The PDK used here is ASAP7 with modified .lib files: the timing, capacitance and power values were changed, while the .lef, .gds and wire RC files are unchanged. All results below are for the modified .lib, and differ from what the original PDK gives.

**src/rtl/vid_stream_pkg.sv**
```systemverilog
// Shared types and constants for the video stream framer: FSM states, RGB packing, error bits.
package vid_stream_pkg;

    typedef enum logic [1:0] {
        IDLE   = 2'd0,
        SYNC   = 2'd1,
        ACTIVE = 2'd2,
        DONE   = 2'd3
    } vsf_state_e;

    localparam int RGB_W     = 24;
    localparam int RGB_R_LSB = 16;
    localparam int RGB_G_LSB = 8;
    localparam int RGB_B_LSB = 0;

    localparam int ERR_W           = 3;
    localparam int ERR_SHORT_FRAME = 0;
    localparam int ERR_EXTRA       = 1;
    localparam int ERR_SHORT_LINE  = 2;

    // Test pattern: r = x, g = y, b = x ^ y (low 8 bits of the coordinates).
    function automatic logic [RGB_W-1:0] tpg_pixel(input logic [7:0] x, input logic [7:0] y);
        logic [RGB_W-1:0] p;
        p = '0;
        p[RGB_R_LSB +: 8] = x;
        p[RGB_G_LSB +: 8] = y;
        p[RGB_B_LSB +: 8] = x ^ y;
        return p;
    endfunction

endpackage

```
**src/rtl/sync_edge_det.sv**
```systemverilog
// Registers a level (polarity-normalised) and flags its leading/trailing edges against the previous cycle.
module sync_edge_det #(
    parameter bit ACT_HIGH = 1'b1
) (
    input  logic clk,
    input  logic rst_n,
    input  logic sig,
    output logic lvl,
    output logic lead,
    output logic trail
);

    logic act;

    assign act = ACT_HIGH ? sig : ~sig;

    always_ff @(posedge clk or negedge rst_n) begin
        if (!rst_n) begin
            lvl <= 1'b0;
        end else begin
            lvl <= act;
        end
    end

    assign lead  = act & ~lvl;
    assign trail = ~act & lvl;

endmodule

```
**src/rtl/vid_stream_framer.sv**
```systemverilog
// Converts vs/de/rgb timing into a frame-delimited pixel stream of exactly WIDTH*HEIGHT beats.
// Optional test pattern generator built only when VSF_TPG_EN is defined.
//
// state  | meaning
// IDLE   | after reset, waiting for the first vs leading edge
// SYNC   | inside vertical sync, waiting for its trailing edge
// ACTIVE | counting pixels of the current frame
// DONE   | last beat sent, extra pixels are dropped until next vs
module vid_stream_framer
    import vid_stream_pkg::*;
#(
    parameter int WIDTH  = 1920,
    parameter int HEIGHT = 1080,
    parameter bit VS_POL = 1'b1
) (
    input  logic              clk,
    input  logic              rst_n,
    input  logic              vs,
    input  logic              de,
    input  logic [RGB_W-1:0]  rgb,
    input  logic              tpg_sel,
    input  logic              err_clr,
    output logic              dst_valid,
    output logic [RGB_W-1:0]  dst_data,
    output logic              dst_start,
    output logic              dst_last,
    output logic [15:0]       frame_cnt,
    output logic [ERR_W-1:0]  err_flags
);

    localparam int XW = (WIDTH  > 1) ? $clog2(WIDTH)  : 1;
    localparam int YW = (HEIGHT > 1) ? $clog2(HEIGHT) : 1;

    vsf_state_e       state_q;
    logic [XW-1:0]    x_q;
    logic [YW-1:0]    y_q;
    logic             y_over_q;
    logic             started_q;

    logic             vs_lead;
    logic             vs_trail;
    logic             de_trail;
    logic             vs_lvl_unused;
    logic             de_lvl_unused;
    logic             de_lead_unused;

    logic             at_x_end;
    logic             at_y_end;
    logic             emit;
    logic             pad;
    logic             last_beat;
    logic [ERR_W-1:0] err_set;
    logic [RGB_W-1:0] pix;

    sync_edge_det #(.ACT_HIGH(VS_POL)) u_vs_det (
        .clk   (clk),
        .rst_n (rst_n),
        .sig   (vs),
        .lvl   (vs_lvl_unused),
        .lead  (vs_lead),
        .trail (vs_trail)
    );

    sync_edge_det #(.ACT_HIGH(1'b1)) u_de_det (
        .clk   (clk),
        .rst_n (rst_n),
        .sig   (de),
        .lvl   (de_lvl_unused),
        .lead  (de_lead_unused),
        .trail (de_trail)
    );

`ifdef VSF_TPG_EN
    logic tpg_q;

    // Pattern selection is frozen at the vs leading edge so a frame is never mixed.
    always_ff @(posedge clk or negedge rst_n) begin
        if (!rst_n) begin
            tpg_q <= 1'b0;
        end else if (vs_lead) begin
            tpg_q <= tpg_sel;
        end
    end

    assign pix = tpg_q ? tpg_pixel(8'(x_q), 8'(y_q)) : rgb;
`else
    logic tpg_sel_unused;

    assign tpg_sel_unused = tpg_sel;
    assign pix            = rgb;
`endif

    assign at_x_end  = (x_q == XW'(WIDTH - 1));
    assign at_y_end  = (y_q == YW'(HEIGHT - 1));
    assign last_beat = emit & at_x_end & at_y_end;

    // vs leading edge outranks any pixel presented in the same cycle.
    always_comb begin
        emit    = 1'b0;
        pad     = 1'b0;
        err_set = '0;
        case (state_q)
            ACTIVE: begin
                if (vs_lead) begin
                    pad                      = 1'b1;
                    err_set[ERR_SHORT_FRAME] = 1'b1;
                end else if (de) begin
                    if (y_over_q) begin
                        err_set[ERR_EXTRA] = 1'b1;
                    end else begin
                        emit = 1'b1;
                    end
                end else if (de_trail && (x_q != '0)) begin
                    err_set[ERR_SHORT_LINE] = 1'b1;
                end
            end
            DONE: begin
                if (!vs_lead && de) begin
                    err_set[ERR_EXTRA] = 1'b1;
                end
            end
            default: ;
        endcase
    end

    always_ff @(posedge clk or negedge rst_n) begin
        if (!rst_n) begin
            state_q   <= IDLE;
            x_q       <= '0;
            y_q       <= '0;
            y_over_q  <= 1'b0;
            started_q <= 1'b0;
            dst_valid <= 1'b0;
            dst_data  <= '0;
            dst_start <= 1'b0;
            dst_last  <= 1'b0;
            frame_cnt <= '0;
            err_flags <= '0;
        end else begin
            dst_valid <= emit | pad;
            dst_data  <= emit ? pix : '0;
            dst_start <= (emit && (x_q == '0) && (y_q == '0)) || (pad && !started_q);
            dst_last  <= last_beat | pad;
            if (last_beat || pad) begin
                frame_cnt <= frame_cnt + 16'd1;
            end
            err_flags <= (err_clr ? '0 : err_flags) | err_set;

            case (state_q)
                IDLE: begin
                    if (vs_lead) state_q <= SYNC;
                end
                SYNC: begin
                    if (vs_trail) begin
                        state_q   <= ACTIVE;
                        x_q       <= '0;
                        y_q       <= '0;
                        y_over_q  <= 1'b0;
                        started_q <= 1'b0;
                    end
                end
                ACTIVE: begin
                    if (vs_lead) begin
                        state_q <= SYNC;
                    end else if (emit) begin
                        started_q <= 1'b1;
                        if (at_x_end) begin
                            x_q <= '0;
                            if (at_y_end) begin
                                state_q <= DONE;
                            end else begin
                                y_q <= y_q + 1'b1;
                            end
                        end else begin
                            x_q <= x_q + 1'b1;
                        end
                    end else if (err_set[ERR_SHORT_LINE]) begin
                        // A short final line leaves the frame open; vs will pad it.
                        x_q <= '0;
                        if (at_y_end) begin
                            y_over_q <= 1'b1;
                        end else begin
                            y_q <= y_q + 1'b1;
                        end
                    end
                end
                DONE: begin
                    if (vs_lead) state_q <= SYNC;
                end
                default: state_q <= IDLE;
            endcase
        end
    end

endmodule

```
**config.mk**
```make
export PLATFORM = asap7
export DESIGN_NAME = vid_stream_framer
export DESIGN_NICKNAME = d
export VERILOG_FILES = /design/src/rtl/vid_stream_pkg.sv /design/src/rtl/sync_edge_det.sv /design/src/rtl/vid_stream_framer.sv
export SDC_FILE = /design/constraint.sdc
export NUM_CORES = 1
export LEC_CHECK = 0
export BUFFER_PORTS_ARGS = -buffer_cell BUFx2_ASAP7_75t_R
export CAP_MARGIN = 0
export CORE_MARGIN = 2
export CORE_UTILIZATION = 58
export CORNER = WC
export CTS_BUF_LIST = BUFx8_ASAP7_75t_R
export DETAILED_ROUTE_END_ITERATION = 10
export PLACE_DENSITY = 0.83
export SYNTH_ARGS = -nofsm -noshare
export SYNTH_HDL_FRONTEND = slang
export SYNTH_SLANG_ARGS = --single-unit
export WC_NLDM_LIB_FILES = /design/modified/asap7sc7p5t_AO_RVT_SS_nldm_211120.lib /design/modified/asap7sc7p5t_INVBUF_RVT_SS_nldm_220122.lib /design/modified/asap7sc7p5t_OA_RVT_SS_nldm_211120.lib /design/modified/asap7sc7p5t_SIMPLE_RVT_SS_nldm_211120.lib /design/modified/asap7sc7p5t_SEQ_RVT_SS_nldm_220123.lib
```
**constraint.sdc**
```tcl
# times in ps, capacitances in fF
create_clock -name clk -period 445 [get_ports clk]
set_input_delay 22.25 -clock clk [delete_from_list [all_inputs] [get_ports clk]]
set_output_delay 22.25 -clock clk [all_outputs]
set_load 2 [all_outputs]
```
**asap7_excerpts/config.mk**
```make
# Some lines of asap7/config.mk
# The design's config.mk overrides what is set with ?=.
export DONT_USE_CELLS          = *x1p*_ASAP7* *xp*_ASAP7*
export DONT_USE_CELLS          += SDF* ICG*
export IO_PLACER_H             ?= M4
export IO_PLACER_V             ?= M5
export MIN_ROUTING_LAYER       ?= M2
export MIN_CLK_ROUTING_LAYER   ?= M4
export MAX_ROUTING_LAYER       ?= M7
```
**asap7_excerpts/tech.lef**
```lef
# Some lines of asap7/lef/asap7_tech_1x_201209.lef
LAYER M1
  TYPE ROUTING ;
  DIRECTION VERTICAL ;
  PITCH 0.036 ;
  WIDTH 0.018 ;
END M1
LAYER M2
  TYPE ROUTING ;
  DIRECTION HORIZONTAL ;
  WIDTH 0.018 ;
  PITCH 0.045 0.036 ;
END M2
LAYER M3
  TYPE ROUTING ;
  DIRECTION VERTICAL ;
  PITCH 0.036 ;
  WIDTH 0.018 ;
END M3
LAYER M4
  TYPE ROUTING ;
  DIRECTION HORIZONTAL ;
  PITCH 0.048 ;
  WIDTH 0.024 ;
END M4
LAYER M5
  TYPE ROUTING ;
  DIRECTION VERTICAL ;
  PITCH 0.048 ;
  WIDTH 0.024 ;
END M5
LAYER M6
  TYPE ROUTING ;
  DIRECTION HORIZONTAL ;
  PITCH 0.064 ;
  WIDTH 0.032 ;
END M6
LAYER M7
  TYPE ROUTING ;
  DIRECTION VERTICAL ;
  PITCH 0.064 ;
  WIDTH 0.032 ;
  TYPE ROUTING ;
  DIRECTION VERTICAL ;
END M7
# Some lines of asap7/lef/asap7sc7p5t_28_R_1x_220121a.lef
SITE asap7sc7p5t
  CLASS CORE ;
  SIZE 0.054 BY 0.270 ;
END asap7sc7p5t
```
**asap7_excerpts/setRC.tcl**
```tcl
# Some lines of asap7/setRC.tcl
# Resistance in kohm and capacitance in fF, per um of wire. Final timing uses extracted values instead.
set_layer_rc -layer M2 -resistance 4.62311E-02 -capacitance 1.84542E-01
set_layer_rc -layer M3 -resistance 3.63251E-02 -capacitance 1.53955E-01
set_layer_rc -layer M4 -resistance 2.03083E-02 -capacitance 1.89434E-01
set_layer_rc -layer M5 -resistance 1.93005E-02 -capacitance 1.71593E-01
set_layer_rc -layer M6 -resistance 1.18619E-02 -capacitance 1.76146E-01
set_layer_rc -layer M7 -resistance 1.25311E-02 -capacitance 1.47030E-01
set_wire_rc -signal -resistance 3.23151E-02 -capacitance 1.73323E-01
set_wire_rc -clock -resistance 5.13971E-02 -capacitance 1.44549E-01
```
**asap7_excerpts/modified/cells.lib**
```liberty
/* modified .lib: these are not the original PDK's values */
/* An excerpt, not the whole library; the values are the modified ones that the flow read. It holds,
   for a selection of cell families, the type with the most instances after synthesis (run 1). Some
   cells of the worst setup path after synthesis (run 1) are included. Delay tables are given for
   some arcs of that path, cut to the rows and columns near its slews and loads. Where several
   tables fit an arc's edges, the slowest sets its delay; tables that set no delay on this path are
   left out. Further tables are examples, with their first few index points only. Units and nominal
   conditions, the same in each file, are given once. Other cells, attributes and tables are
   omitted. */
/* /design/modified/asap7sc7p5t_AO_RVT_SS_nldm_211120.lib (modified) */
library (asap7sc7p5t_AO_RVT_SS_nldm_211120) {
  delay_model : table_lookup;
  capacitive_load_unit (1,ff);
  leakage_power_unit : "1pW";
  time_unit : "1ps";
  voltage_unit : "1V";
  nom_voltage : 0.63;
  lu_table_template (delay_template_7x7_x1) {
    variable_1 : input_net_transition;
    variable_2 : total_output_net_capacitance;
  }
  cell (AO21x1_ASAP7_75t_R) {
    area : 0.08748;
    pin (Y) {
      direction : output;
      function : "(A1 * A2) + (B)";
      timing () {
        related_pin : "A2";
        timing_sense : positive_unate;
        timing_type : combinational;
        cell_fall (delay_template_7x7_x1) {
          index_1 ("20, 40, 80");
          index_2 ("1.44, 2.88, 5.76");
          values ( \
            "29.821, 36.1458, 47.6954", \
            "34.3732, 40.7145, 52.21", \
            "40.9406, 47.5347, 59.3558" \
          );
        }
      }
    }
    pin (A1) {
      direction : input;
      capacitance : 0.499071;
    }
    pin (A2) {
      direction : input;
      capacitance : 0.512404;
    }
    pin (B) {
      direction : input;
      capacitance : 0.513267;
    }
  }
  cell (AO32x1_ASAP7_75t_R) {
    area : 0.11664;
    leakage_power () {
      value : 3830.36;
    }
    pin (Y) {
      direction : output;
      function : "(A1 * A2 * A3) + (B1 * B2)";
    }
    pin (A1) {
      direction : input;
      capacitance : 0.452969;
    }
    pin (A2) {
      direction : input;
      capacitance : 0.371368;
    }
    pin (A3) {
      direction : input;
      capacitance : 0.418219;
    }
    pin (B1) {
      direction : input;
      capacitance : 0.40293;
    }
    pin (B2) {
      direction : input;
      capacitance : 0.361901;
    }
  }
}
/* /design/modified/asap7sc7p5t_INVBUF_RVT_SS_nldm_220122.lib (modified) */
library (asap7sc7p5t_INVBUF_RVT_SS_nldm_211120) {
  lu_table_template (delay_template_7x7_x1) {
    variable_1 : input_net_transition;
    variable_2 : total_output_net_capacitance;
  }
  power_lut_template (power_template_7x7_x1) {
    variable_1 : input_transition_time;
    variable_2 : total_output_net_capacitance;
  }
  cell (BUFx2_ASAP7_75t_R) {
    area : 0.0729;
    leakage_power () {
      value : 3941.53;
    }
    pin (Y) {
      direction : output;
      function : "A";
    }
    pin (A) {
      direction : input;
      capacitance : 0.440655;
    }
  }
  cell (BUFx6f_ASAP7_75t_R) {
    area : 0.1458;
    pin (Y) {
      direction : output;
      function : "A";
      timing () {
        related_pin : "A";
        timing_sense : positive_unate;
        timing_type : combinational;
        cell_fall (delay_template_7x7_x1) {
          index_1 ("10, 20, 40");
          index_2 ("2.88, 5.76");
          values ( \
            "17.9808, 20.3366", \
            "20.4538, 22.8567", \
            "25.339, 27.7583" \
          );
        }
      }
    }
    pin (A) {
      direction : input;
      capacitance : 0.973739;
    }
  }
  cell (INVx1_ASAP7_75t_R) {
    area : 0.04374;
    leakage_power () {
      value : 1746.68;
    }
    pin (Y) {
      direction : output;
      function : "!A";
      timing () {
        related_pin : "A";
        timing_sense : negative_unate;
        timing_type : combinational;
        cell_rise (delay_template_7x7_x1) {
          index_1 ("5, 10, 20");
          index_2 ("0.72, 1.44");
          values ( \
            "7.2533, 10.675", \
            "8.54502, 11.9903", \
            "11.1033, 14.621" \
          );
        }
      }
      internal_power () {
        related_pin : "A";
        rise_power (power_template_7x7_x1) {
          index_1 ("5, 10, 20");
          index_2 ("0.72, 1.44");
          values ( \
            "0.11793, 0.119751", \
            "0.114559, 0.117154", \
            "0.110696, 0.112491" \
          );
        }
      }
    }
    pin (A) {
      direction : input;
      capacitance : 0.607704;
    }
  }
}
/* /design/modified/asap7sc7p5t_OA_RVT_SS_nldm_211120.lib (modified) */
library (asap7sc7p5t_OA_RVT_SS_nldm_211120) {
  lu_table_template (delay_template_7x7_x1) {
    variable_1 : input_net_transition;
    variable_2 : total_output_net_capacitance;
  }
  cell (OA21x2_ASAP7_75t_R) {
    area : 0.10206;
    leakage_power () {
      value : 5041.27;
    }
    pin (Y) {
      direction : output;
      function : "(A1 * B) + (A2 * B)";
    }
    pin (A1) {
      direction : input;
      capacitance : 0.513005;
    }
    pin (A2) {
      direction : input;
      capacitance : 0.542924;
    }
    pin (B) {
      direction : input;
      capacitance : 0.531608;
    }
  }
  cell (OAI21x1_ASAP7_75t_R) {
    area : 0.11664;
    pin (Y) {
      direction : output;
      function : "(!A1 * !A2) + (!B)";
      timing () {
        related_pin : "B";
        timing_sense : negative_unate;
        timing_type : combinational;
        when : "(!A1 * A2)";
        cell_rise (delay_template_7x7_x1) {
          index_1 ("20, 40");
          index_2 ("0.72, 1.44, 2.88");
          values ( \
            "7.61366, 9.33713, 12.1271", \
            "10.0503, 12.4574, 16.1835" \
          );
        }
      }
    }
    pin (A1) {
      direction : input;
      capacitance : 1.02824;
    }
    pin (A2) {
      direction : input;
      capacitance : 0.874367;
    }
    pin (B) {
      direction : input;
      capacitance : 1.16756;
    }
  }
}
/* /design/modified/asap7sc7p5t_SIMPLE_RVT_SS_nldm_211120.lib (modified) */
library (asap7sc7p5t_SIMPLE_RVT_SS_nldm_211120) {
  lu_table_template (delay_template_7x7_x1) {
    variable_1 : input_net_transition;
    variable_2 : total_output_net_capacitance;
  }
  power_lut_template (power_template_7x7_x1) {
    variable_1 : input_transition_time;
    variable_2 : total_output_net_capacitance;
  }
  cell (AND2x2_ASAP7_75t_R) {
    area : 0.08748;
    leakage_power () {
      value : 5307.38;
    }
    pin (Y) {
      direction : output;
      function : "(A * B)";
      timing () {
        related_pin : "A";
        timing_sense : positive_unate;
        timing_type : combinational;
        cell_rise (delay_template_7x7_x1) {
          index_1 ("5, 10");
          index_2 ("1.44, 2.88, 5.76");
          values ( \
            "15.8657, 19.0469, 24.6501", \
            "16.6652, 19.8449, 25.4519" \
          );
        }
      }
      internal_power () {
        related_pin : "B";
        rise_power (power_template_7x7_x1) {
          index_1 ("5, 10");
          index_2 ("1.44, 2.88, 5.76");
          values ( \
            "0.199941, 0.208653, 0.21639", \
            "0.197496, 0.205631, 0.213579" \
          );
        }
      }
    }
    pin (A) {
      direction : input;
      capacitance : 0.407221;
    }
    pin (B) {
      direction : input;
      capacitance : 0.446253;
    }
  }
  cell (NAND2x1_ASAP7_75t_R) {
    area : 0.08748;
    leakage_power () {
      value : 2009.2;
    }
    pin (Y) {
      direction : output;
      function : "(!A) + (!B)";
      timing () {
        related_pin : "A";
        timing_sense : negative_unate;
        timing_type : combinational;
        cell_rise (delay_template_7x7_x1) {
          index_1 ("5, 10");
          index_2 ("0.72, 1.44");
          values ( \
            "9.81253, 12.9239", \
            "10.8904, 14.0285" \
          );
        }
      }
    }
    pin (A) {
      direction : input;
      capacitance : 0.786164;
    }
    pin (B) {
      direction : input;
      capacitance : 0.785777;
    }
  }
  cell (NOR2x1_ASAP7_75t_R) {
    area : 0.08748;
    leakage_power () {
      value : 2664.48;
    }
    pin (Y) {
      direction : output;
      function : "(!A * !B)";
      timing () {
        related_pin : "A";
        timing_sense : negative_unate;
        timing_type : combinational;
        cell_rise (delay_template_7x7_x1) {
          index_1 ("5, 10");
          index_2 ("0.72, 1.44, 2.88");
          values ( \
            "11.4347, 15.2477, 22.7907", \
            "12.773, 16.6143, 24.1883" \
          );
        }
      }
    }
    pin (A) {
      direction : input;
      capacitance : 0.695752;
    }
    pin (B) {
      direction : input;
      capacitance : 0.707184;
    }
  }
  cell (OR3x1_ASAP7_75t_R) {
    area : 0.08748;
    leakage_power () {
      value : 2667.86;
    }
    pin (Y) {
      direction : output;
      function : "(A) + (B) + (C)";
    }
    pin (A) {
      direction : input;
      capacitance : 0.433851;
    }
    pin (B) {
      direction : input;
      capacitance : 0.403613;
    }
    pin (C) {
      direction : input;
      capacitance : 0.404025;
    }
  }
  cell (OR5x1_ASAP7_75t_R) {
    area : 0.11664;
    pin (Y) {
      direction : output;
      function : "(A) + (B) + (C) + (D) + (E)";
      timing () {
        related_pin : "E";
        timing_sense : positive_unate;
        timing_type : combinational;
        cell_fall (delay_template_7x7_x1) {
          index_1 ("10, 20");
          index_2 ("0.72, 1.44, 2.88");
          values ( \
            "69.6479, 76.529, 87.3921", \
            "71.502, 78.3709, 89.2118" \
          );
        }
      }
    }
    pin (A) {
      direction : input;
      capacitance : 0.381616;
    }
    pin (B) {
      direction : input;
      capacitance : 0.343444;
    }
    pin (C) {
      direction : input;
      capacitance : 0.342223;
    }
    pin (D) {
      direction : input;
      capacitance : 0.343234;
    }
    pin (E) {
      direction : input;
      capacitance : 0.372619;
    }
  }
  cell (TIEHIx1_ASAP7_75t_R) {
    area : 0.04374;
    leakage_power () {
      value : 2.79873;
    }
    pin (H) {
      direction : output;
      function : "1";
    }
  }
  cell (XNOR2x2_ASAP7_75t_R) {
    area : 0.16038;
    leakage_power () {
      value : 8954.29;
    }
    pin (Y) {
      direction : output;
      function : "(A * B) + (!A * !B)";
      timing () {
        related_pin : "A";
        timing_sense : positive_unate;
        timing_type : combinational;
        when : "B";
        cell_rise (delay_template_7x7_x1) {
          index_1 ("5, 10");
          index_2 ("1.44, 2.88, 5.76");
          values ( \
            "22.8804, 27.103, 34.3989", \
            "23.8299, 28.054, 35.3506" \
          );
        }
      }
    }
    pin (A) {
      direction : input;
      capacitance : 0.839038;
    }
    pin (B) {
      direction : input;
      capacitance : 0.798676;
    }
  }
}
/* /design/modified/asap7sc7p5t_SEQ_RVT_SS_nldm_220123.lib (modified) */
library (asap7sc7p5t_SEQ_RVT_SS_nldm_220123) {
  lu_table_template (delay_template_7x7) {
    variable_1 : input_net_transition;
    variable_2 : total_output_net_capacitance;
  }
  power_lut_template (passive_power_template_7x1) {
    variable_1 : input_transition_time;
  }
  cell (DFFASRHQNx1_ASAP7_75t_R) {
    area : 0.37908;
    leakage_power () {
      value : 6847.51;
    }
    pin (QN) {
      direction : output;
      function : "IQN";
      timing () {
        related_pin : "CLK";
        timing_sense : non_unate;
        timing_type : rising_edge;
        cell_fall (delay_template_7x7) {
          index_1 ("5, 10, 20");
          index_2 ("0.72, 1.44, 2.88");
          values ( \
            "49.0106, 54.716, 63.3753", \
            "50.1282, 55.8465, 64.5075", \
            "52.3862, 58.0901, 66.7541" \
          );
        }
      }
    }
    pin (CLK) {
      direction : input;
      capacitance : 0.433982;
      internal_power () {
        when : "(!D * !RESETN * !SETN * !QN)";
        rise_power (passive_power_template_7x1) {
          index_1 ("5, 10");
          values ( \
            "0.248354, 0.246514" \
          );
        }
      }
    }
    pin (D) {
      direction : input;
      capacitance : 0.527811;
    }
    pin (RESETN) {
      direction : input;
      capacitance : 0.704025;
    }
    pin (SETN) {
      direction : input;
      capacitance : 1.02641;
    }
    ff (IQN,IQNN) {
      clear : "!SETN";
      clocked_on : "CLK";
      next_state : "!D";
      preset : "!RESETN";
    }
  }
}
```
# results with the modified .lib
Word level (Yosys, flattened, before mapping)
Cells that the tools add are included.
Cells by class
  add/subtract/negate cells: 3
  multiply operators: 0
  div/mod/pow operators: 0
  magnitude comparators: 0
  equality and inequality tests: 17
  shifts and indexed selects: 0
  mux-type cells: 44
  bitwise gates (word level): 11
  reduce and logical (&&, ||, !) cells: 20
Operators with widths (count)
  two-way mux 11 bit: 10
  one-hot mux 11 bit (2 select lines): 2
  two-way mux 24 bit: 1
  adder 11 x 1 -> 11 bit, second input constant: 2
  equality test 11 bit, second input constant: 2
  zero test 11 bit: 2
  two-way mux 1 bit: 19
  adder 16 x 1 -> 16 bit, second input constant: 1
  inequality test 3 bit, second input constant: 5
  two-way mux 2 bit: 7
  nonzero test 11 bit: 1
  inequality test 2 bit, second input constant: 5
  AND reduction 5 bit: 2
  AND reduction 4 bit: 2
  one-hot mux 1 bit (2 select lines): 3
  one-hot mux 2 bit (3 select lines): 1
  AND reduction 6 bit: 1
  bitwise AND 1 bit: 5
  logical AND 1 bit: 5
  equality test 2 bit, second input constant: 2
  inequality test 2 x 1 -> 1 bit, second input constant: 2
  two-way mux 3 bit: 1
  NOT 1 bit: 3
  OR 3 bit: 1
  7 further kinds: 10
Word-level totals
  flip-flop bits (word level): 74
  bits in latches: 0
  bits in writable memories: 0
  ROM bits: 0
  input port bits: 30
  output and inout bits: 46
  word-level logic and storage cells: 108
  memories: 0

Depth between registers and ports, before layout
Gate-level depths: netlist (run 1).
  depth after elaboration: 11
  gate-level depth with buffers: 9
  gate-level depth less buffers: 5

By module
From an unflattened synthesis (run 1), not the netlist that was laid out.
Second synthesis, totals
  cells, all modules: 369
  area total of the unflattened synthesis: 54.325 µm²
By module, submodules not included
  vid_stream_framer: times used 1, cells an instance 359, area each 52.780 µm²
  sync_edge_det: times used 2, cells an instance 5, area each 0.773 µm²

Worst setup path after synthesis (run 1)
No wires, ideal clock.
  path kind: register to register
  start: reg x_q[0]
  end: reg y_q[0]
  setup time: 20.6 ps
  arrival time: 363.1 ps
  required time: 424.4 ps
  setup slack: 61.3 ps
  stages on the path, launching flop included: 7
  buffers on the path: 1
  clock period less this slack: 383.7 ps
  path through: DFFASRHQNx1 -> OR4x1 -> OR5x1 -> AO21x1 -> BUFx6f -> OR5x1 -> OAI21x1
Between the ends
  cells in the longest elaborated chain, start to end: 8
  elaborated cells on any way between the ends: 10
  those cells by class: 3 x eq/ne; 4 x mux; 3 x reduce/logical
Ends and longest elaborated chain
  start, declared: line vid_stream_framer.sv:35  | logic [XW-1:0] x_q;
  start signal, assigned: line vid_stream_framer.sv:175  | x_q <= x_q + 1'b1;
  nonzero test 11 bit: line vid_stream_framer.sv:113  | end else if (de_trail && (x_q != '0)) begin
  logical AND 1 bit: line vid_stream_framer.sv:113
  two-way mux 1 bit: line vid_stream_framer.sv:113
  two-way mux 1 bit: line vid_stream_framer.sv:107  | end else if (de) begin
  two-way mux 2 bit: line vid_stream_framer.sv:104  | if (vs_lead) begin
  two-way mux 1 bit: line vid_stream_framer.sv:102  | case (state_q)
  inequality test 3 bit (no source line)
  AND reduction 5 bit (no source line) *
  end signal, assigned: line vid_stream_framer.sv:172  | y_q <= y_q + 1'b1;
  end signal, assigned: line vid_stream_framer.sv:183  | y_q <= y_q + 1'b1;
  end, declared: line vid_stream_framer.sv:36  | logic [YW-1:0] y_q;
Mark *: on every way between the ends. The rest lies on a longest branch, timed or not.
A chain may end at the register's enable or synchronous reset.

Worst setup path in the final report (run 1)
  start: reg state_q[1]
  end: reg y_q[10]
Between the ends
  cells in the longest elaborated chain, start to end: 5
  elaborated cells on any way between the ends: 13
  those cells by class: 6 x eq/ne; 5 x mux; 2 x reduce/logical
Ends and longest elaborated chain
  start, declared: line vid_stream_framer.sv:34  | vsf_state_e state_q;
  start signal, assigned: line vid_stream_framer.sv:128  | state_q <= IDLE;
  start signal, assigned: line vid_stream_framer.sv:151  | if (vs_lead) state_q <= SYNC;
  start signal, assigned: line vid_stream_framer.sv:155  | state_q <= ACTIVE;
  equality test 2 bit: line vid_stream_framer.sv:102, vid_stream_framer.sv:149
  two-way mux 1 bit: line vid_stream_framer.sv:102
  two-way mux 11 bit: line vid_stream_framer.sv:165  | end else if (emit) begin
  two-way mux 11 bit: line vid_stream_framer.sv:163  | if (vs_lead) begin
  one-hot mux 11 bit (2 select lines): line vid_stream_framer.sv:149  | case (state_q)
Several ways; a longest one is shown, not always the timed one. The select of a mux whose other input is x is not followed.

Use of the excerpt's cells after synthesis (run 1)
Cells by type
  INVx1: count 75, area of all instances 3.280 µm²
  DFFASRHQNx1: count 74, area of all instances 28.052 µm²
  AND2x2: count 33, area of all instances 2.887 µm²
  OR3x1: count 19, area of all instances 1.662 µm²
  XNOR2x2: count 16, area of all instances 2.566 µm²
  BUFx2: count 15, area of all instances 1.094 µm²
  OA21x2: count 13, area of all instances 1.327 µm²
  NOR2x1: count 12, area of all instances 1.050 µm²
  AO32x1: count 11, area of all instances 1.283 µm²
  AO21x1: count 10, area of all instances 0.875 µm²
  OAI21x1: count 7, area of all instances 0.816 µm²
  NAND2x1: count 6, area of all instances 0.525 µm²
  OR5x1: count 3, area of all instances 0.350 µm²
  BUFx6f: count 1, area of all instances 0.146 µm²
  TIEHIx1: count 1, area of all instances 0.044 µm²
  other types (14): count 76, area of all instances 8.340 µm²
  total: count 372, area of all instances 54.296 µm²

Worst setup path after synthesis (run 1), arc by arc
No wires, ideal clock.
Start of the path
  path kind: register to register
  launch clock arrival: 0.0 ps
Arc by arc
  DFFASRHQNx1: pins CLK -> QN, edges rise -> fall, input slew 0.0 ps, load capacitance 2.27 fF, cell delay 58.6 ps
  OR4x1: pins D -> Y, edges fall -> fall, input slew 32.7 ps, load capacitance 2.88 fF, cell delay 75.8 ps
  OR5x1: pins C -> Y, edges fall -> fall, input slew 42.9 ps, load capacitance 2.49 fF, cell delay 86.5 ps
  AO21x1: pins A2 -> Y, edges fall -> fall, input slew 43.6 ps, load capacitance 2.08 fF, cell delay 37.8 ps
  BUFx6f: pins A -> Y, edges fall -> fall, input slew 22.8 ps, load capacitance 4.01 fF, cell delay 22.1 ps
  OR5x1: pins E -> Y, edges fall -> fall, input slew 10.1 ps, load capacitance 1.17 fF, cell delay 73.9 ps
  OAI21x1: pins B -> Y, edges fall -> rise, input slew 30.2 ps, load capacitance 0.53 fF, cell delay 8.3 ps
End of the path
  arrival time: 363.1 ps
  required time: 424.4 ps
  setup slack: 61.3 ps

# results with the modified .lib
==> results summary, run 1 <==
The cell type with the largest total area after synthesis is DFFASRHQNx1_ASAP7_75t_R. The clock latency at the later pin of the worst-skew pair came out at 51 ps. The last weighted congestion value of the routability-driven placer is 0.546.

In the final design database the tool counted roughly 570 nets. By startpoint and endpoint, the worst setup path is classified as register to register. The die is between 10 and 15 um tall.

Of the synthesized area, sequential elements account for 51.7%. The number of slew-limit violations in the final report is 0. The total overflow left after global routing is 0. Buffers added to address setup during post-CTS repair amount to 0. The clock transition at the register clock pins on the worst setup and hold paths after CTS came out at about 17 ps. The length of routed M4 wiring is 120 um. The power per cell area came out at 6860 nW/um^2.

The region available for standard cell placement spans 90.8 sq um. The count of routing violations after the opening detailed-route iteration is 164. The port buffer count came out at 74. The pre-antenna-repair detailed-routing pass consisted of 3 iterations. For this block, wires on M2 add up to 398 um. The combinational cell fraction of total power came out at 31.8%.

The number of vias in the routed layout came out at 3959. Synthesis inferred 74 register bits. The number of buffers inserted during clock tree synthesis is 9. The final-report hold violation count is 0. Summed over all cells, the static leakage comes to 1510 nW. Net switching is 31.3% of the power. The effective utilization at floorplan is 59.8%. The tightest slew margin relative to the limit came out at 22.3%. TritonCTS built the clock tree. The area growth from synthesis to layout came out at 24.0%. The area share of the largest cell type after synthesis is 51.7%. The post-DP HPWL is 785 um. The number of standard cells in the final layout excluding fillers is 611.

The sum of buffers and inverters on the critical path is 1. The run finished with clean final reports. The number of nets with antenna violations after detailed routing is 0.

The most numerous cell type found on the critical path is NOR2x1_ASAP7_75t_R. The proportion of power drawn by the clock network is 29.6%. The root buffer cell chosen for the clock tree is BUFx8_ASAP7_75t_R. The highest net fanout along the worst path is 19. For the worst setup path, the data required time is about 490 ps.

Among all flip-flop cells after synthesis, the most frequent one is DFFASRHQNx1_ASAP7_75t_R. The post-route core utilization came out at 74.1%. The cell area after technology mapping came out at 54.3 sq um. The cell with the largest stage delay on the worst path is AOI211x1_ASAP7_75t_R. The cell internal power dissipation is 0.000316 W.

The endpoint kind of the worst setup timing path is a register. The largest net degree at the start of global routing came out at 75. The number of inserted filler cells in the final layout is 410.

The count of instances resized after the clock tree is built came out at 0. The cell family contributing the most delay on the critical path is compound AO/OA/AOI/OAI gates. The critical path depth in cells came out at 5. The number of antenna diodes in the final layout is 0. Setup repair after global routing left no endpoint under its margin. In this run the mean area of a mapped cell was 0.146 sq um. The number of buffers on the longest clock path came out at 2. The achievable clock frequency came out at 2450 MHz. The routed wire length is between 1000 and 1500 um. 76 I/O pins were placed. The final instance area is 67.3 sq um. The final-report setup violation count is 0. After layout, the design draws a total of 0.000462 W.

The unique cell type count in the Yosys netlist came out at 29. The sink count of the clock tree came out at 74. The final clock skew is ~3.3 ps.

The worst hold path belongs to the class input port to register. The via count of the first global-routing pass was 3592. The synthesized netlist cell count is about 370. The global-route usage over all layers came out at 7.21%. The wire length on M3 is 542 um.

The power share of the sequential group came out at between 30 and 40%. The net switching power figure is 0.000144 W. For the pin with the worst max-slew slack, the measured transition is roughly 250 ps.

The tool flagged a number of max-cap violations equal to 0. The arrival time at the worst endpoint came out at 452 ps. The H-tree was split into 3 levels. The area of the die is 187 sq um. The fraction of final layout cells sized beyond drive strength 1 is about 36%. Counting tap cells, the placed design contains a total of about 570 instances.

The worst path in the final design needs a cycle of 408 ps, including I/O delays and setup. The area of placed instances came out at around 63 sq um. For this run, design rule violations remaining after detail routing come to 0. The width of the die came out at 13.7 um. The total negative slack came out at 0 ps. The post-synthesis async set-or-reset flop share came out at 100%. The total number of yosys warnings is 1. The mean number of vias per cell is 6.48. The fraction of the cycle the final worst path needs is 91.6%. The minimum setup slack among reg-to-reg paths is between 30 and 40 ps. The cts-stage hold buffer count is 29. Yosys attributes the largest share of cell area to DFFASRHQNx1_ASAP7_75t_R (52%), INVx1_ASAP7_75t_R (6.0%), AND2x2_ASAP7_75t_R (5.3%), XNOR2x2_ASAP7_75t_R (4.7%), OR3x1_ASAP7_75t_R (3.1%). Traced cell by cell, the critical path runs through INVx1, NOR2x1, AOI211x1, NOR2x1, AO32x1. The number of cells on the worst hold path came out at 3. STA classifies the critical path startpoint as a register. Dividing the detail-routed wire length by the instance count gives 1.81 um. The global-route wire length before repair came out at 1770 um.

The largest stage delay on the critical path came out at roughly 110 ps. In this run the core area contains 35 standard-cell rows. The worst IR drop on VDD is 2.79 mV. The number of cells on the worst reg-to-reg path came out at 5.
-- cell type report --
cell class	instances	area, sq um	area share [%]
tie cells	74	3.24	4.81
flip-flops and latches	74	28.1	41.7
multi-input cells	194	20.6	30.6
clock buffers	9	1.57	2.34
well taps	70	2.04	3.03
repair buffers	109	8.03	11.9
clock inverters	6	0.510	0.758
inverters	75	3.28	4.87
-- Yosys cell counts (all sizes together) (2+ instances only) --
library cell / number
AND2: 33
AND3: 12
AND4: 15
AND5: 10
AO21: 10
AO32: 11
AOI21: 2
AOI211: 2
BUF: 28
DFFASRHQN: 74
INV: 75
NAND2: 6
NAND3: 2
NOR2: 12
NOR3: 4
OA21: 13
OAI21: 7
OAI22: 3
OR2: 5
OR3: 19
OR4: 7
OR5: 3
XNOR2: 16
-- layer usage --
| metal | vias to the layer above | track usage, % | part of all wire (%) |
|---|---|---|---|
| M7 | - | 0 | 0 |
| M6 | 0 | 0 | 0 |
| M5 | 0 | 2.25 | 3.9 |
| M4 | 41 | 1.96 | 11 |
| M3 | 273 | 14.4 | 49 |
| M2 | 2176 | 16.6 | 36 |
| M1 | 1469 | - | - |
-- cells by family after synthesis --
| group | count (synthesis) | synth area share (%) |
|---|---|---|
| xor+xnor | 16 | 4.73 |
| compound gates | 50 | 10.4 |
| simple gates | 128 | 22.7 |
| flops | 74 | 51.7 |
| buf+inv | 103 | 10.4 |
| other cells | 1 | 0.0806 |
-- worst register-to-register path, delay by kind of cell, from the launching register on --
family	cells	stage delay [ps]
and+or+nand+nor	2	129
DFF	1	77
buffers and inverters	1	35
AOI/OAI and AO/OA	2	160
-- power groups by stage --
| stage | Combinational [W] | Sequential [W] | Clock [W] |
|---|---|---|---|
| after floorplan | 0.000118 | 0.000174 | 0 |
| after global placement | 0.000140 | 0.000179 | 0 |
| after detailed placement | 0.000142 | 0.000180 | 0 |
| after CTS | 0.000147 | 0.000178 | 0.000138 |
| after global routing | 0.000154 | 0.000180 | 0.000143 |
| final | 0.000147 | 0.000178 | 0.000137 |
-- layout by cell type, fill, tap and decap left out, types with 4 or more instances in the layout --
master                     n
AND2x2_ASAP7_75t_R        33
AND3x1_ASAP7_75t_R        12
AND4x1_ASAP7_75t_R        15
AND5x1_ASAP7_75t_R        10
AO21x1_ASAP7_75t_R        10
AO32x1_ASAP7_75t_R        11
BUFx2_ASAP7_75t_R        103
BUFx3_ASAP7_75t_R          6
BUFx8_ASAP7_75t_R          9
DFFASRHQNx1_ASAP7_75t_R   74
INVx1_ASAP7_75t_R         75
INVx4_ASAP7_75t_R          4
NAND2x1_ASAP7_75t_R        6
NOR2x1_ASAP7_75t_R        12
NOR3x1_ASAP7_75t_R         4
OA21x2_ASAP7_75t_R        13
OAI21x1_ASAP7_75t_R        7
OR2x2_ASAP7_75t_R          5
OR3x1_ASAP7_75t_R         19
OR4x1_ASAP7_75t_R          7
TIEHIx1_ASAP7_75t_R       74
XNOR2x2_ASAP7_75t_R       16
-- final timing paths --
| check | startpoint | end |
|---|---|---|
| worst max-delay path | state_q[1] | y_q[10] |
| worst min-delay path | err_clr | err_flags[0] |
| max in group asynchronous | rst_n | started_q |
| worst min register to register | err_flags[1] | err_flags[1] |
| worst max register to register | state_q[1] | y_q[10] |
| min in group asynchronous | rst_n | frame_cnt[11] |
-- through the flow --
step                      hold WS [ps]  setup slack (ps)
final                             1.94              37.5
after CTS                         1.07              42.3
after detailed placement          32.7              45.3
after global placement            32.6              47.0
after global routing             0.994              14.1
after floorplan                   5.02              61.3
-- registers in the layout (all words and copies together), names as in the netlist --
signal and count:
u_vs_det.lvl 1, started_q 1, err_flags 3, dst_valid 1, y_over_q 1, state_q 2, u_de_det.lvl 1, dst_start 1
y_q 11, dst_data 24, x_q 11, dst_last 1, frame_cnt 16
Power figures use the tool's default switching activity.
==> run 2: changes to the inputs <==
--- a/config.mk
+++ b/config.mk
@@ -13,7 +13,10 @@
 export CTS_BUF_LIST = BUFx8_ASAP7_75t_R
 export DETAILED_ROUTE_END_ITERATION = 10
 export PLACE_DENSITY = 0.83
+export RECOVER_POWER = 50
 export SYNTH_ARGS = -nofsm -noshare
 export SYNTH_HDL_FRONTEND = slang
+export SYNTH_HIERARCHICAL = 1
+export SYNTH_MINIMUM_KEEP_SIZE = 0
 export SYNTH_SLANG_ARGS = --single-unit
 export WC_NLDM_LIB_FILES = /design/modified/asap7sc7p5t_AO_RVT_SS_nldm_211120.lib /design/modified/asap7sc7p5t_INVBUF_RVT_SS_nldm_220122.lib /design/modified/asap7sc7p5t_OA_RVT_SS_nldm_211120.lib /design/modified/asap7sc7p5t_SIMPLE_RVT_SS_nldm_211120.lib /design/modified/asap7sc7p5t_SEQ_RVT_SS_nldm_220123.lib
# results with the modified .lib
==> run 2 against run 1 <==
  * The run now ends with max-slew violations unresolved
  * Final cell count down 0.33%
  * Largest cell class unchanged
  * Critical endpoint is now frame_cnt[15]
  * Clock power is essentially flat
  * Global-route usage decreased by 0.13 points
  * Die area decreased by 0.31%
  * Sequential share of layout area down 0.22 points
==> results summary, run 2 <==
In the final layout, the registers with the most flip-flops are dst_data x24, frame_cnt x16. The number of gates resized after CTS was 0. TritonCTS built the clock tree. Setup repair after global routing left no endpoint under its margin. The number of top-level pins came out at 76. Relative to the synthesized area, the layout overhead comes to 25.1%. The area of the die is 186 sq um.

The total number of yosys warnings is 34. The flow ran to the end, but the final reports show violations. The proportion of power drawn by the clock network is 31.8%. The clock net in this run drives a total of 74 sinks. The number of setup buffers added after CTS is 0.

The worst setup path is of the register to register kind. Routability-driven placement finished with a final weighted congestion of 0.548. The fraction of the cycle the final worst path needs is approximately 90%. The first global-routing pass estimated between 1500 and 2000 um of wire.

The routed layout has roughly 3800 vias. The worst-case setup slack after placement is about 47 ps. Adding up every negative setup slack in the final design gives 0 ps.

The number of slew-limit violations in the final report came out at 75. The mapped netlist covers 54.1 sq um. The global-route usage over all layers is 7.08%. Clock-pin slew was measured on the worst setup and hold paths at ~18 ps. The post-synthesis area per instance is 0.148 sq um. The arrival time at the worst endpoint is approximately 430 ps. The checks that failed: max-slew violations.

For the worst setup path, the data required time is 476 ps. The synthesized netlist cell count is 366. The register with the most flip-flops in the final layout is dst_data. The worst min-delay path category is input port to register. The largest individual stage delay along the critical path comes from the cell OR5x1_ASAP7_75t_R. The cts-stage hold buffer count is 30. The slew at the pin closest to its max-slew limit is 369 ps. On the worst path, the slowest cell contributes a delay of between 90 and 100 ps. The width of the die is 13.7 um. The final-report setup violation count came out at 0. The sum of buffers and inverters on the critical path is 0. The sort of element at the start of the critical path is a register. Detailed placement finished with a half-perimeter wire length of 774 um. The total core area is 90.3 sq um. The power share of the sequential group came out at 38.5%. The flip-flop count of the largest register, all copies and words added came out at 24.

The net count of the finished layout is roughly 560. The DRC violations left is 0. The endpoint kind of the worst setup timing path is a register. The mean number of vias per cell came out at 6.26. The largest net degree at the start of global routing came out at 75. The overflow left after global routing is 0.

In the layout the commonest cells are BUFx2_ASAP7_75t_R (105), DFFASRHQNx1_ASAP7_75t_R (74), TIEHIx1_ASAP7_75t_R (74), INVx1_ASAP7_75t_R (71), AND2x2_ASAP7_75t_R (28). VDD sags by at most 2.87 mV. The library cell used most frequently in the layout, excluding fill and tap cells, is BUFx2_ASAP7_75t_R. The fraction of final layout cells sized beyond drive strength 1 came out at 37.5%. The cell leakage power came out at 1440 nW. The cell internal power dissipation came out at 0.000297 W. The detailed-router iteration count before antenna repair came out at 3. Summed over all layers, the routed wires come to 1070 um.

The highest net fanout along the worst path is 6. Summed over all nets, the switching power comes to 0.000133 W. The root buffer cell chosen for the clock tree is BUFx8_ASAP7_75t_R. The via count of the first global-routing pass was 3619. The family with the most delay on the worst path is simple AND/OR/NAND/NOR gates. The number of H-tree levels is 3. Among the stages of the critical path, the cell type that occurs most often is OR5x1_ASAP7_75t_R. The tightest slew margin relative to the limit came out at -15.5%. Traced cell by cell, the critical path runs through OR4x2, OR5x1, OR3x1, OR5x1, XNOR2x1. The final clock skew came out at about 4 ps. The final-report hold violation count was 0.

The switching share of power came out at 30.8%. The effective utilization at floorplan is 59.9%. The reported max-cap violation count came out at 0. The port buffer count is 74.

The number of buffers inserted during clock tree synthesis came out at 9. The combinational cell fraction of total power is 29.8%. Row generation in the floorplan step produced 35 rows. In this run the vertical extent of the chip is 13.7 um.

The antenna diode count is 0. The final critical-path required period came out at 402 ps. The setup slack after layout is around 43 ps. The count of routing violations after the opening detailed-route iteration is 94.

The number of nets with antenna violations after detailed routing came out at 0. Dividing the detail-routed wire length by the instance count gives 1.76 um. The power per cell area is 6370 nW/um^2. The later pin in the worst-skew pair is clocked with a latency of 52 ps. No sink is reached through more buffers than the 2 on the longest clock path. The achievable clock frequency is 2490 MHz.
==> run 2: cell types whose count changed in the layout (fill, tap and decap cells not counted), sizes merged, moves of 4 or more <==
cell and change:
INV -4, AND3 -4, OR5 +4, AND2 -4, NOR2 -4, AND5 -9, OR2 +5, AO32 -7
NAND2 +4, OR4 +10, OAI21 +4, OA21 -4
==> run 2: power by group through the flow <==
stage	Clock [W]	Combinational, W	Sequential (W)
2_1_floorplan	0	0.000107	0.000161
3_3_place_gp	0	0.000121	0.000167
3_5_place_dp	0	0.000123	0.000167
4_1_cts	0.000138	0.000128	0.000165
5_1_grt	0.000143	0.000134	0.000167
6_report	0.000137	0.000128	0.000166
==> run 2: worst reg2reg max path, delay by kind of cell, from the launching register on <==
family        cells  stage delay [ps]
xor+xnor          1               15
flops             1               62
simple gates      4              306
==> run 2: layout make-up <==
class	count	area (sq um)
Clock inverter	7	0.539
Fill cell	412	22.7
Tie cell	74	3.24
Clock buffer	9	1.57
Sequential cell	74	28.1
Timing Repair Buffer	112	8.27
Tap cell	70	2.04
Inverter	70	3.06
Multi-Input combinational cell	193	20.9
==> run 2: metal layers <==
layer  global-route usage, %  vias up  wire [um]
M4                      2.14       54        101
M2                      15.2     2070        358
M6                         0        0          0
M3                      14.8      239        555
M7                         0        -          0
M1                         -     1448          -
M5                      2.31        0         57
==> run 2: path summary, 6_finish.rpt <==
check | depth (start not counted) | slack [ps] | start | to
setup / recovery | 5 | 43 | frame_cnt[1] | frame_cnt[15]
hold reg to reg | 1 | 47 | err_flags[2] | err_flags[2]
max in group asynchronous | 2 | 290 | rst_n | y_q[7]
setup reg to reg | 5 | 43 | frame_cnt[1] | frame_cnt[15]
min in group asynchronous | 2 | 76 | rst_n | dst_valid
hold / removal | 3 | 6 | rgb[13] | dst_data[13]
==> run 2: stage by stage <==
step	instances	power, W	utilization (%)	hold slack [ps]	area [sq um]
after CTS	609	0.000431	74.9	5.56	67.7
after floorplan	437	0.000268	-	5.02	57.2
after detailed placement	563	0.000290	70.2	32.5	63.4
after global routing	609	0.000444	74.9	3.62	67.7
after global placement	563	0.000288	70.2	32.2	63.4
final	609	0.000431	74.9	5.77	67.7
==> run 3: changes to the inputs <==
--- a/config.mk
+++ b/config.mk
@@ -12,7 +12,7 @@
 export CORNER = WC
 export CTS_BUF_LIST = BUFx8_ASAP7_75t_R
 export DETAILED_ROUTE_END_ITERATION = 10
-export PLACE_DENSITY = 0.83
+export PLACE_DENSITY_LB_ADDON = 0.1
 export RECOVER_POWER = 50
 export SYNTH_ARGS = -nofsm -noshare
 export SYNTH_HDL_FRONTEND = slang
# results with the modified .lib
==> run 3 against run 2 <==
  * The run now ends clean
  * Via count about the same
  * Non-clock buffer count shrank 1
  * Largest cell class unchanged
  * Sequential share of layout area rose by 0.13 points
  * Combinational power is essentially flat
  * Wire length shrank 4.1%
==> results summary, run 3 (synthesis gave the netlist of run 2 again) <==
The worst path uses 90.8% of the clock period. The final-report hold violation count is 0. The number of H-tree levels came out at 3. The buffer count from post-CTS setup fixing is 0. The cts-stage hold buffer count came out at 30. The sort of element at the start of the critical path is a register. The number of buffers inserted during clock tree synthesis is 9. After floorplanning, the core was divided into 35 placement rows.

Port buffering added 74 buffers. The global-route wire length before repair is 1640 um. The cell leakage power came out at 1430 nW.

Dividing total power by cell area gives a power density of around 6300 nW/um^2. The area growth from synthesis to layout came out at 24.8%. The via count of the first global-routing pass is 3576. The most common library cell in the layout ignoring fill and taps is BUFx2_ASAP7_75t_R. The post-layout total power came out at 0.000424 W. The width of the die came out at 13.7 um. For this run, the share of the core covered by cells in the final layout is 74.7%.

dst_data holds more flip-flops than any other register. The post-DP HPWL is 758 um. The tool flagged a number of max-cap violations equal to 0. The number of vias in the routed layout came out at 3813. For hold timing, the worst endpoint is dst_data[18].

Setup repair after global routing left no endpoint under its margin. The antenna diode count is 0. The post-placement cell count came out at 562. The highest net fanout along the worst path came out at 6.

The register with the most flip-flops in the layout has 24 of them. The worst min-delay path category is input port to register. For this block, the initial DRC count from the detailed router was 88.

The area of placed instances is approximately 63 sq um. The endpoint identified for the worst register-to-register timing path is frame_cnt[15]. The library cells used most frequently in the layout, excluding fill and tap cells, are BUFx2_ASAP7_75t_R (105), DFFASRHQNx1_ASAP7_75t_R (74), TIEHIx1_ASAP7_75t_R (74), INVx1_ASAP7_75t_R (71), AND2x2_ASAP7_75t_R (28). The floorplan step defined a core boundary enclosing roughly 90 sq um. The floorplan step defined a die boundary enclosing 186 sq um. The clock transition at the register clock pins on the worst setup and hold paths after CTS came out at 17 ps. The count of instances resized after the clock tree is built came out at 0.

The number of inserted filler cells in the final layout came out at 468. Global routing used 6.78% of the available tracks across all layers. The number of slew-limit violations in the final report is 0.

Between clock sinks in the finished design, the worst skew comes to 3.25 ps. The largest registers in the layout are dst_data x24, frame_cnt x16. The number of nets in the final layout is 563.

The die outline height is 13.7 um. The total negative slack is 0 ps. The fraction of final layout cells sized beyond drive strength 1 came out at 37.2%. The run finished with clean final reports. The effective utilization at floorplan is 59.9%. The slew at the pin closest to its max-slew limit came out at 181 ps.

The final-report setup violation count came out at 0. The overflow left after global routing is 0. Entering global routing, the biggest net connects 39 pins. The number of standard cells in the final layout excluding fillers is 607. The number of cells on the worst reg-to-reg path came out at 5. The worst-case IR drop observed on VDD is 2.59 mV. The number of cells on the worst hold path came out at 3.

The final critical-path required period is 404 ps. The worst pin sits at a relative slew slack of 43.4%. The worst setup path is of the register to register kind. The detailed-route wire length per cell is 1.70 um. The number of nets with antenna violations after detailed routing came out at 0. Clock tree synthesis found a total of 74 sinks. The minimum setup slack among reg-to-reg paths is 41 ps. The arrival time at the worst endpoint is between 400 and 500 ps. The tree is rooted in a BUFx8_ASAP7_75t_R.

The number of buffers on the longest clock path is 2. Derived from the worst setup path, the maximum achievable clock frequency is between 2000 and 2500 MHz. During I/O placement, the number of pins put on the boundary was 76. The required arrival time at the worst endpoint is ~480 ps. In the routed design, unresolved DRC markers number 0. The mean number of vias per cell is 6.28.

In this run the most critical hold path is launched from rgb[18]. The routed wire length came out at 1030 um. The last weighted congestion value of the routability-driven placer is approximately 0.55. For this run, the detailed router's first-pass iteration total came to 4. The clock tree from TritonCTS is built.

The endpoint kind of the worst setup timing path is a register. The final instance area came out at 67.4 sq um. The startpoint identified for the worst register-to-register timing path is frame_cnt[1]. Clock latency on the worst-skew pair, taken at its later pin, is about 51 ps.
-- run 3: how the worst max path moves through the flow --
stage	startpoint	endpoint	slack, ps
2_1_floorplan	frame_cnt[0]	frame_cnt[15]	58
3_3_place_gp	frame_cnt[1]	frame_cnt[15]	52
3_5_place_dp	frame_cnt[1]	frame_cnt[15]	45
4_1_cts	frame_cnt[1]	frame_cnt[15]	45
5_1_grt	x_q[0]	y_q[0]	36
6_report	frame_cnt[1]	frame_cnt[15]	41
-- run 3: cell type report --
cell class / instances / area (sq um) / share of cell area (%)
Clock buffer: 9 / 1.57 / 2.33
Inverter: 70 / 3.06 / 4.54
Multi-Input combinational cell: 193 / 20.9 / 31.0
Tie cell: 74 / 3.24 / 4.80
Clock inverter: 6 / 0.423 / 0.627
Timing Repair Buffer: 111 / 8.18 / 12.1
Sequential cell: 74 / 28.1 / 41.6
Tap cell: 70 / 2.04 / 3.03
-- run 3: routing by layer --
metal  up-vias  wire length [um]  GRT usage (%)
M4          68                94           2.14
M3         225               524           14.2
M1        1445                 -              -
M6           0                 0              0
M2        2073               348           14.1
M7           -                 0              0
M5           2                60           2.57
-- run 3: power by group --
| part | total [W] | internal (W) | switching, W |
|---|---|---|---|
| clock network | 0.000131 | 0.0000772 | 0.0000539 |
| registers | 0.000165 | 0.000148 | 0.0000165 |
| logic | 0.000127 | 0.0000691 | 0.0000571 |
-- run 3: worst max-delay path, cell delays in order (launching register included) --
cell and delay [ps]:
DFFASRHQNx1_ASAP7_75t_R 62, OR4x2_ASAP7_75t_R 76, OR5x1_ASAP7_75t_R 94, OR3x1_ASAP7_75t_R 57
OR5x1_ASAP7_75t_R 79, XNOR2x1_ASAP7_75t_R 16
-- run 3: through the flow --
step                      worst slack [ps]  hold WS, ps
after global placement                51.5         32.2
after floorplan                       58.0         5.02
final                                 40.9         6.51
after detailed placement              44.9         32.7
after CTS                             45.0         5.74
after global routing                  36.4         4.48
